**src/rtl/alu_cmd_sequencer.sv**
```systemverilog
`default_nettype none
// ============================================================================
// Module   : alu_cmd_sequencer
// Purpose  : Command-side initiator for an external 8-bit combinational ALU.
//            Accepts register-style commands (load-immediate or ALU op) over
//            valid/ready and keeps a small register file. For an ALU op it
//            presents registered operands/opcode for one EXEC cycle, captures
//            result and flags at the end of that cycle, writes the result back
//            and returns a response over valid/ready.
// Ports    : clk, rst_n (sync, active low)
//            cmd_valid/cmd_ready, cmd_li, cmd_op, cmd_rd, cmd_rs1, cmd_rs2,
//            cmd_imm                      - command channel
//            alu_a, alu_b, alu_op         - registered ALU inputs
//            alu_result, alu_zero,
//            alu_overflow                 - ALU outputs
//            rsp_valid/rsp_ready, rsp_data, rsp_zero, rsp_ovf - response channel
//            sticky_ovf, clr_ovf          - accumulated overflow flag and clear
// Revision : 1.0  initial release
// ============================================================================
module alu_cmd_sequencer #(
    parameter int DW   = 8,
    parameter int NREG = 4,
    parameter int AW   = 2
) (
    input  logic          clk,
    input  logic          rst_n,
    input  logic          cmd_valid,
    output logic          cmd_ready,
    input  logic          cmd_li,
    input  logic [2:0]    cmd_op,
    input  logic [AW-1:0] cmd_rd,
    input  logic [AW-1:0] cmd_rs1,
    input  logic [AW-1:0] cmd_rs2,
    input  logic [DW-1:0] cmd_imm,
    output logic [DW-1:0] alu_a,
    output logic [DW-1:0] alu_b,
    output logic [2:0]    alu_op,
    input  logic [DW-1:0] alu_result,
    input  logic          alu_zero,
    input  logic          alu_overflow,
    output logic          rsp_valid,
    input  logic          rsp_ready,
    output logic [DW-1:0] rsp_data,
    output logic          rsp_zero,
    output logic          rsp_ovf,
    output logic          sticky_ovf,
    input  logic          clr_ovf
);

    localparam logic [1:0] S_IDLE = 2'd0;
    localparam logic [1:0] S_EXEC = 2'd1;
    localparam logic [1:0] S_RESP = 2'd2;

    logic [1:0]    r_state;
    logic [1:0]    w_state_nxt;
    logic          w_accept;

    logic [DW-1:0] r_rf [NREG];
    logic [AW-1:0] r_rd;
    logic [DW-1:0] r_alu_a;
    logic [DW-1:0] r_alu_b;
    logic [2:0]    r_alu_op;
    logic [DW-1:0] r_rsp_data;
    logic          r_rsp_zero;
    logic          r_rsp_ovf;
    logic          r_sticky_ovf;

    assign cmd_ready = (r_state == S_IDLE);
    assign rsp_valid = (r_state == S_RESP);
    assign w_accept  = cmd_valid && (r_state == S_IDLE);

    // ------------------------------------------------------------------------
    // State register
    // ------------------------------------------------------------------------
    always_ff @(posedge clk) begin
        if (!rst_n) begin
            r_state <= S_IDLE;
        end else begin
            r_state <= w_state_nxt;
        end
    end

    // ------------------------------------------------------------------------
    // Next-state logic
    // ------------------------------------------------------------------------
    always_comb begin
        w_state_nxt = r_state;
        case (r_state)
            S_IDLE: begin
                if (cmd_valid) begin
                    // Load-immediate needs no ALU pass, so it skips EXEC.
                    w_state_nxt = cmd_li ? S_RESP : S_EXEC;
                end
            end
            S_EXEC: w_state_nxt = S_RESP;
            S_RESP: begin
                if (rsp_ready) begin
                    w_state_nxt = S_IDLE;
                end
            end
            default: w_state_nxt = S_IDLE;
        endcase
    end

    // ------------------------------------------------------------------------
    // Datapath: register file, ALU operand registers, response registers.
    // Operands are sampled at accept, so rd aliasing rs1/rs2 is harmless: the
    // write-back lands only at the end of EXEC.
    // ------------------------------------------------------------------------
    always_ff @(posedge clk) begin
        if (!rst_n) begin
            for (int i = 0; i < NREG; i++) begin
                r_rf[i] <= '0;
            end
            r_rd       <= '0;
            r_alu_a    <= '0;
            r_alu_b    <= '0;
            r_alu_op   <= '0;
            r_rsp_data <= '0;
            r_rsp_zero <= 1'b0;
            r_rsp_ovf  <= 1'b0;
        end else begin
            if (w_accept) begin
                if (cmd_li) begin
                    r_rf[cmd_rd] <= cmd_imm;
                    r_rsp_data   <= cmd_imm;
                    r_rsp_zero   <= (cmd_imm == '0);
                    r_rsp_ovf    <= 1'b0;
                end else begin
                    // ALU inputs only move here, so they stay quiet elsewhere.
                    r_alu_a  <= r_rf[cmd_rs1];
                    r_alu_b  <= r_rf[cmd_rs2];
                    r_alu_op <= cmd_op;
                    r_rd     <= cmd_rd;
                end
            end
            if (r_state == S_EXEC) begin
                // Flags are taken verbatim from the ALU.
                r_rf[r_rd] <= alu_result;
                r_rsp_data <= alu_result;
                r_rsp_zero <= alu_zero;
                r_rsp_ovf  <= alu_overflow;
            end
        end
    end

    // ------------------------------------------------------------------------
    // Sticky overflow: a capture in the same cycle as a clear wins.
    // ------------------------------------------------------------------------
    always_ff @(posedge clk) begin
        if (!rst_n) begin
            r_sticky_ovf <= 1'b0;
        end else if ((r_state == S_EXEC) && alu_overflow) begin
            r_sticky_ovf <= 1'b1;
        end else if (clr_ovf) begin
            r_sticky_ovf <= 1'b0;
        end
    end

    assign alu_a      = r_alu_a;
    assign alu_b      = r_alu_b;
    assign alu_op     = r_alu_op;
    assign rsp_data   = r_rsp_data;
    assign rsp_zero   = r_rsp_zero;
    assign rsp_ovf    = r_rsp_ovf;
    assign sticky_ovf = r_sticky_ovf;

endmodule
`default_nettype wire

```
**config.mk**
```make
export PLATFORM = asap7
export DESIGN_NAME = alu_cmd_sequencer
export DESIGN_NICKNAME = d
export VERILOG_FILES = /design/src/rtl/alu_cmd_sequencer.sv
export SDC_FILE = /design/constraint.sdc
export NUM_CORES = 1
export LEC_CHECK = 0
export BUFFER_PORTS_ARGS = -buffer_cell BUFx2_ASAP7_75t_R
export CORE_MARGIN = 2
export CORE_UTILIZATION = 57
export CORNER = TC
export CTS_CLUSTER_SIZE = 28
export DETAILED_ROUTE_END_ITERATION = 6
export PLACE_DENSITY_LB_ADDON = 0.05
export SETUP_SLACK_MARGIN = 5.0
export SYNTH_ARGS = -nofsm -noshare
export SYNTH_HDL_FRONTEND = slang
export SYNTH_SLANG_ARGS = --single-unit
```
**constraint.sdc**
```tcl
# times in ps, capacitances in fF
create_clock -name clk -period 290 [get_ports clk]
set_input_delay 14.5 -clock clk [delete_from_list [all_inputs] [get_ports clk]]
set_output_delay 14.5 -clock clk [all_outputs]
set_load 10 [all_outputs]
```
==> results of run 1 <==
## layout make-up
type                            instances  area [sq um]  area share, %
Multi-Input combinational cell        246          24.3           42.1
Timing Repair Buffer                  106          8.00           13.9
Sequential cell                        66          19.2           33.3
Clock inverter                          7         0.656           1.14
Inverter                               67          2.95           5.10
Tap cell                               66          1.92           3.33
Clock buffer                            9         0.656           1.14
## cell usage in the layout, fill, tap and decap left out, drive strengths merged
| cell type | Yosys | layout |
|---|---|---|
| AND3 | 34 | 34 |
| OA211 | 61 | 61 |
| INV | 67 | 74 |
| BUF | 27 | 115 |
| NAND2 | 53 | 53 |
| AO32 | 10 | 10 |
| AND5 | 1 | 1 |
| NOR2 | 1 | 1 |
| OAI21 | 1 | 1 |
| AO221 | 2 | 2 |
| OR4 | 5 | 5 |
| AO21 | 34 | 34 |
| AO22 | 2 | 2 |
| OR5 | 1 | 1 |
| OA21 | 9 | 9 |
| OR2 | 5 | 5 |
| DFFHQN | 66 | 66 |
| AOI21 | 1 | 1 |
| AND4 | 2 | 2 |
| AND2 | 7 | 7 |
| OR3 | 17 | 17 |
## worst min path at each step
| stage | start | endpoint | slack [ps] | cells past startpoint |
|---|---|---|---|---|
| floorplan | rst_n | r_state[1] | 27 | 2 |
| global placement | rsp_ready | r_state[1] | 44 | 3 |
| detailed placement | rsp_ready | r_state[1] | 44 | 3 |
| CTS | cmd_rd[0] | r_rd[0] | 0.3 | 3 |
| global route | alu_result[1] | r_rf[2][1] | 0.0009 | 3 |
| finish | cmd_valid | rsp_data[7] | 4 | 4 |
## kinds of logic after synthesis
| kind of cell | share of synthesized area, % |
|---|---|
| compound gates | 26.5 |
| buf+inv | 10.9 |
| flops | 39.4 |
| simple gates | 23.2 |
## layer usage
| metal | vias up | global-route usage, % | share of wire [%] |
|---|---|---|---|
| M7 | - | 0 | 0 |
| M6 | 0 | 0 | 0 |
| M5 | 0 | 2.80 | 5.0 |
| M4 | 51 | 2.18 | 11 |
| M3 | 313 | 13.8 | 44 |
| M2 | 2105 | 17.4 | 40 |
| M1 | 1585 | - | - |
## repair_timing
action / 4_1_cts / 5_1_grt
setup buffers: 2 / 1
endpoints found under the hold margin: 30 / 11
endpoints found under the setup margin: 2 / 3
hold buffers: 24 / 7
pin swaps: 0 / 1
## flip-flops by register name, indices dropped and copies added (netlist names), 2 cells and up
signal,cells
r_rf,32
alu_a,8
r_state,2
alu_op,3
rsp_data,8
alu_b,8
r_rd,2
## power by group
group | switching [mW] | leakage, nW | internal, mW
Clock | 0.113 | 1.41 | 0.0448
Combinational | 0.0922 | 35.9 | 0.0652
Sequential | 0.0139 | 14.7 | 0.292
## critical path, stage by stage (launching register included)
cell and delay, ps:
DFFHQNx1 76, INVx1 22, BUFx6f 27, AND4x1 22, OR4x1 37, BUFx3 35
NAND2x1 19, OA21x2 24
## stage by stage
step,worst slack (ps),instances,hold slack [ps],instance area (sq um)
global route,6.23,567,0.000867,57.8
CTS,11.3,559,0.269,57.2
finish,12.0,567,4.50,57.8
floorplan,30.9,406,27.0,48.9
detailed placement,10.9,517,43.8,53.9
global placement,17.0,517,44.4,53.9
==> impl_metrics.ini, run 1 <==
[status]
status = finished, final reports clean

[routing]
drt-vias-per-instance = 7.15
wl_m4_microns = 121
drt-initial-drc-count = 223
ant_nets = 0
wl_m2_microns = 441
wire_per_inst_microns = 1.96
wl_microns = 1110
vias = 4054
dr.pass1.iters = 4
routed-wl-m3_microns = 490
drc = 0

[sta]
tightest_slew_ps = 137
finalHoldViolations = 0
slew_violations = 0
maxSlewHeadroom_pct = 57.1
period_minus_slack_ps = 278
rsz0062_at_grt = no
fin_setup_tns_ps = 0
fin_crit_sh_pct = 95.9
fmax_mhz = 3600
setup_viol = 0
fin_worst_skew_ps = 6.78

[synthesis]
ys_warn_count = 1
ys_types = 26
syn_area_sq_um = 48.9
ys.flop_type = DFFHQNx1
async_reset_ff_share_pct = 0
synthCells = 406
synth_nets = 439
synthTopCellsByCount = DFFHQNx1 (66), INVx1 (66), OA211x2 (61)
synth_top_area_cell = DFFHQNx1
synth.yosys.seq_area_share_pct = 39.4
post_synth.cell_area_avg_sq_um = 0.120
yosysTopAreaCellShare_pct = 39.4
yosys_register_bits = 66
synthTopCellsByArea = DFFHQNx1 (39%), OA211x2 (15%), NAND2x1 (9.5%)

[setup_path]
cp.arrival_ps = 330
required_ps = 342
endpoint = r_rf[3][7]
cp-start-kind = flip-flop
reg2reg_from = r_state[0]
cp_max_fo = 16
r2r_end = r_rf[3][7]
end_kind = flip-flop
critPathLaunch = r_state[0]
reg2reg_depth = 7
path_class = flip-flop to flip-flop
rrSetupSlack_ps = 12

[power]
powerDensity_nw_per_um2 = 10800
peakVddDrop_mv = 3.30
power.total_mw = 0.621
p_leak_nw = 52.0

[job]
drv_cap = 0

[clock_network]
cts_htree_levels = 3
clock_latency_ps = 65
cts_tree = built
cts_root_buffer = BUFx2
cts_buffer_depth = 2
cts_buffers = 9
clk_pin_slew_ps = 40
clock-sinks = 66
cts_resized = 0

[global_routing]
grt_pass1_wl_microns = 1730
grt_use_total_pct = 7.39
grt_max_degree = 38
overflow = 0
grt_pass1_vias = 3552

[cells_and_area]
fin_util_pct = 70.6
nNetsFinal = 529
synthToLayoutAreaGrowth_pct = 18.1
fillCellCount = 455
diodes = 0
drive_above_1_share_pct = 41.3

[placement]
gp_congestion = 0.560
dp_hpwl_microns = 811
portBuffers = 64

[worst_hold_path]
hold_path_class = input pin to flip-flop

[floorplan]
initial_utilization_pct = 59.8
row_count = 33
die-area_sq_um = 176
fp.dieW_microns = 13.3
die_h_microns = 13.3
core_sq_um = 81.8
ioPinCount = 65
Note: power is estimated with default switching activity, not from simulation.
==> run 2, diff against run 1 <==
BUFFER_PORTS_ARGS = -buffer_cell BUFx4_ASAP7_75t_R   (was -buffer_cell BUFx2_ASAP7_75t_R)
GPL_TIMING_DRIVEN = 0   (was default)
==> run 2 against run 1 <==
Sequential power about the same. Flip-flop and latch count unchanged. Cell count unchanged. First-iteration DRC count down 20%. Combinational power up 9.6%. Clock power up 8%. Non-clock buffer count unchanged. Via count up 0.94%. Critical path depth unchanged. Largest cell class unchanged. Largest power group unchanged.
==> impl_metrics.ini, run 2 (synthesis gave the netlist of run 1 again) <==
[routing]
wire_per_inst_microns = 2.07
ant_nets = 0
wl_microns = 1170
drt-vias-per-instance = 7.22
drc = 0
vias = 4092
drt-initial-drc-count = 178
dr.pass1.iters = 4

[power]
p_leak_nw = 56.6
powerDensity_nw_per_um2 = 10800
peakVddDrop_mv = 2.90

[clock_network]
cts_root_buffer = BUFx2
cts_buffer_depth = 2
cts_buffers = 9
clock-sinks = 66
clk_pin_slew_ps = 43
cts_tree = built
cts_htree_levels = 3
clock_latency_ps = 66

[sta]
rsz0062_at_grt = no
setup_viol = 0
fmax_mhz = 3580
fin_worst_skew_ps = 7.16
maxSlewHeadroom_pct = 76.4
fin_crit_sh_pct = 96.3
fin_setup_tns_ps = 0
period_minus_slack_ps = 279
slew_violations = 0
tightest_slew_ps = 75.6
finalHoldViolations = 0

[setup_path]
cp_max_fo = 10
cp-start-kind = flip-flop
end_kind = flip-flop
required_ps = 343
path_class = flip-flop to flip-flop
cp.arrival_ps = 332

[global_routing]
grt_max_degree = 14
grt_pass1_wl_microns = 1840
grt_use_total_pct = 7.94
grt_pass1_vias = 3649
overflow = 0

[floorplan]
ioPinCount = 65
fp.dieW_microns = 13.3
row_count = 33
core_sq_um = 81.8
die_h_microns = 13.3
initial_utilization_pct = 59.8
die-area_sq_um = 176

[cells_and_area]
nNetsFinal = 529
drive_above_1_share_pct = 41.5
synthToLayoutAreaGrowth_pct = 23.0
top_register = r_rf
final_cells = 567
layout_commonest_cell = DFFHQNx1
fin_area_sq_um = 60.1
diodes = 0
layout_common_cells = DFFHQNx1 (66), INVx1 (65), BUFx4 (64)
largest_reg_flops = 32

[placement]
post_dp_cell_area_sq_um = 57.4
dp.cells = 536
dp_hpwl_microns = 903
gp_congestion = 0.614
portBuffers = 64

[worst_hold_path]
hold_path_class = input pin to flip-flop

[status]
status = finished, final reports clean

[job]
drv_cap = 0
==> run 2: changes by cell type in the layout (fill, tap and decap cells not counted), sizes merged <==
cell / previous run / this run
INV: 74 / 72
CKINVDC: 0 / 1
BUF: 115 / 116
==> run 2: cell type report <==
type | instances | area (sq um)
Clock inverter | 6 | 0.787
Fill cell | 441 | 21.7
Sequential cell | 66 | 19.2
Buffer | 27 | 2.38
Clock buffer | 10 | 0.860
Multi-Input combinational cell | 246 | 24.3
Timing Repair Buffer | 79 | 7.64
Tap cell | 66 | 1.92
Inverter | 67 | 2.96
==> run 2: stage by stage <==
step	util (%)	worst slack [ps]	hold WS (ps)	total power, mW
6_report	73.5	10.8	1.43	0.649
5_1_grt	73.5	5.34	-0.154	0.666
4_1_cts	73.0	13.4	1.01	0.648
3_5_place_dp	70.1	12.0	50.5	0.487
3_3_place_gp	70.1	13.0	50.9	0.485
2_1_floorplan	-	30.9	27.0	0.442
==> run 2: critical path: stages, from the launching register on <==
cell	delay, ps
DFFHQNx1	77
AND2x2	32
AO22x1	30
OR4x1	42
BUFx6f	24
BUFx12f	22
NAND2x1	11
OA21x2	24
==> run 2: routing by layer <==
metal	routed length [microns]	GRT usage (%)
M7	0	0
M6	0	0
M5	55	3.01
M4	121	1.96
M3	536	15.0
M2	458	18.7
==> run 2: final timing paths <==
kind,cells after the start,endpoint,slack (ps),start
max,7,r_rf[3][6],11,r_state[0]
min,3,rsp_data[1],1,cmd_imm[1]
max reg2reg,7,r_rf[3][6],11,r_state[0]
min reg2reg,2,rsp_data[7],66,rsp_data[7]
==> run 2: power breakdown <==
| group | internal [mW] | switching, mW | leakage (nW) | total (mW) |
|---|---|---|---|---|
| Clock | 0.0579 | 0.113 | 1.63 | 0.171 |
| Sequential | 0.292 | 0.0140 | 14.7 | 0.306 |
| Combinational | 0.0779 | 0.0945 | 40.3 | 0.172 |
==> run 2: what timing repair did <==
| action | in CTS | in global routing |
|---|---|---|
| hold buffers | 9 | 5 |
| gates cloned | 0 | 0 |
| gates resized for setup | 0 | 1 |
| setup endpoints to repair | 1 | 7 |
| hold endpoints to repair | 5 | 11 |
| setup buffers | 1 | 0 |
==> run 3, diff against run 2 <==
clock period = 280 ps   (was 290 ps; I/O delays follow)
==> run 3 against run 2 <==
Via count up 1.6%. First-iteration DRC count up 2.2%. Core utilization increased by 0.77 points. Design area grew 1.0%. Sequential share of layout area fell by 0.33 points. Die area unchanged. Highest routed layer unchanged. Sequential power is 4% higher. Largest power group unchanged. Critical path depth unchanged.
==> impl_metrics.ini, run 3 (synthesis gave the netlist of run 1 again) <==
[routing]
ant_nets = 0
wl_m2_microns = 460
drc = 0
wl_microns = 1180
routed-wl-m3_microns = 536
wl_m4_microns = 122
vias = 4158
wire_per_inst_microns = 2.06
drt-vias-per-instance = 7.27
drt-initial-drc-count = 182
dr.pass1.iters = 4

[clock_network]
cts_buffer_depth = 2
clock-sinks = 66
cts_htree_levels = 3
cts_tree = built
clk_pin_slew_ps = 42
clock_latency_ps = 66
cts_buffers = 9
cts_root_buffer = BUFx2

[floorplan]
fp.dieW_microns = 13.3
core_sq_um = 81.8
row_count = 33
die-area_sq_um = 176
die_h_microns = 13.3
ioPinCount = 65
initial_utilization_pct = 59.8

[global_routing]
use_m4_pct = 1.96
grt_pass1_wl_microns = 1850
m2_usage_pct = 18.7
overflow = 0
grt_max_degree = 14
grtUsagem3_pct = 15.1
grt-busiest-layer = M2
grt_use_total_pct = 7.97
grt_pass1_vias = 3667

[cells_and_area]
seq_area_sq_um = 19.2
layout_commonest_cell = DFFHQNx1
drive_above_1_share_pct = 42.3
largest_reg_flops = 32
synthToLayoutAreaGrowth_pct = 24.2
nNetsFinal = 534
layout_common_cells = DFFHQNx1 (66), INVx1 (65), BUFx4 (64)
top_register = r_rf
fin_util_pct = 74.3
diodes = 0
multi_input_area_sq_um = 24.3
fillCellCount = 437

[sta]
period_minus_slack_ps = 271
tightest_slew_ps = 75.4
slew_violations = 0
setup_viol = 0
finalHoldViolations = 0
maxSlewHeadroom_pct = 76.4
fin_setup_tns_ps = 0
fmax_mhz = 3700
rsz0062_at_grt = yes
fin_crit_sh_pct = 96.6
fin_worst_skew_ps = 7.34

[power]
powerDensity_nw_per_um2 = 11200
peakVddDrop_mv = 3.02
p_leak_nw = 57.5

[placement]
dp_hpwl_microns = 903
gp_congestion = 0.614
portBuffers = 64

[setup_path]
end_kind = flip-flop
cp-start-kind = flip-flop
worstPathCellList = AND2x2 -> AO22x2 -> OR4x1 -> BUFx6f -> BUFx12f -> NAND2x1 -> OA21x2
path_class = flip-flop to flip-flop
cp.arrival_ps = 324
rrSetupSlack_ps = 9
slowest_stage = DFFHQNx1
cp_max_fo = 6
required_ps = 334
critPathMaxStageDelay_ps = 78

[job]
drv_cap = 0

[worst_hold_path]
hold_path_class = input pin to flip-flop

[status]
status = finished, final reports clean
[run 3: cell types whose count changed in the layout (fill, tap and decap cells not counted)]
cell	previous run	this run
AO22x1	2	1
AO22x2	0	1
BUFx3	6	8
BUFx6f	2	5
[run 3: worst max-delay path: cells and delay by family (launching register included)]
kind / cells / cell delay, ps
DFF: 1 / 78
and+or+nand+nor: 3 / 84
buffers and inverters: 2 / 42
AOI/OAI and AO/OA: 2 / 51
[run 3: worst paths after layout]
| check | from | to | cells after the start |
|---|---|---|---|
| min reg2reg | rsp_data[7] | rsp_data[7] | 2 |
| max | r_state[0] | r_rf[3][6] | 7 |
| max reg2reg | r_state[0] | r_rf[3][6] | 7 |
| min | cmd_imm[1] | rsp_data[1] | 3 |
[run 3: timing repair]
| item | 4_1_cts | 5_1_grt |
|---|---|---|
| gates resized for setup | 1 | 2 |
| hold buffers | 9 | 6 |
| hold endpoints to repair | 5 | 12 |
| pin swaps | 2 | 3 |
| setup buffers | 3 | 2 |
| endpoints found under the setup margin | 23 | 12 |
[run 3: routing by layer]
layer	vias up	part of all wire, %
M5	0	4.8
M3	322	46
M4	51	10
M7	-	0
M6	0	0
M2	2190	39
M1	1595	-
[run 3: where the power goes]
part	internal (mW)	switching, mW	leakage, nW	total, mW
registers	0.303	0.0145	14.7	0.317
logic	0.0854	0.0990	41.1	0.184
clock network	0.0599	0.118	1.63	0.178
total	0.448	0.232	57.5	0.680
[run 3: area by class of cell]
type                            count  area share, %
Clock buffer                       10           1.42
Timing Repair Buffer               84           13.6
Tap cell                           66           3.17
Inverter                           67           4.87
Buffer                             27           3.94
Clock inverter                      6           1.30
Multi-Input combinational cell    246           40.1
Sequential cell                    66           31.7
[run 3: metrics by stage]
step | area [sq um] | std cells | worst slack, ps | power [mW] | hold slack, ps
5_1_grt | 60.8 | 572 | 3.73 | 0.696 | 0.0866
6_report | 60.8 | 572 | 9.43 | 0.680 | 0.945
3_3_place_gp | 57.4 | 536 | 3.02 | 0.503 | 50.4
3_5_place_dp | 57.4 | 536 | 2.01 | 0.504 | 50.0
4_1_cts | 60.1 | 564 | 8.04 | 0.674 | 0.514
2_1_floorplan | 48.9 | 406 | 20.9 | 0.458 | 26.5
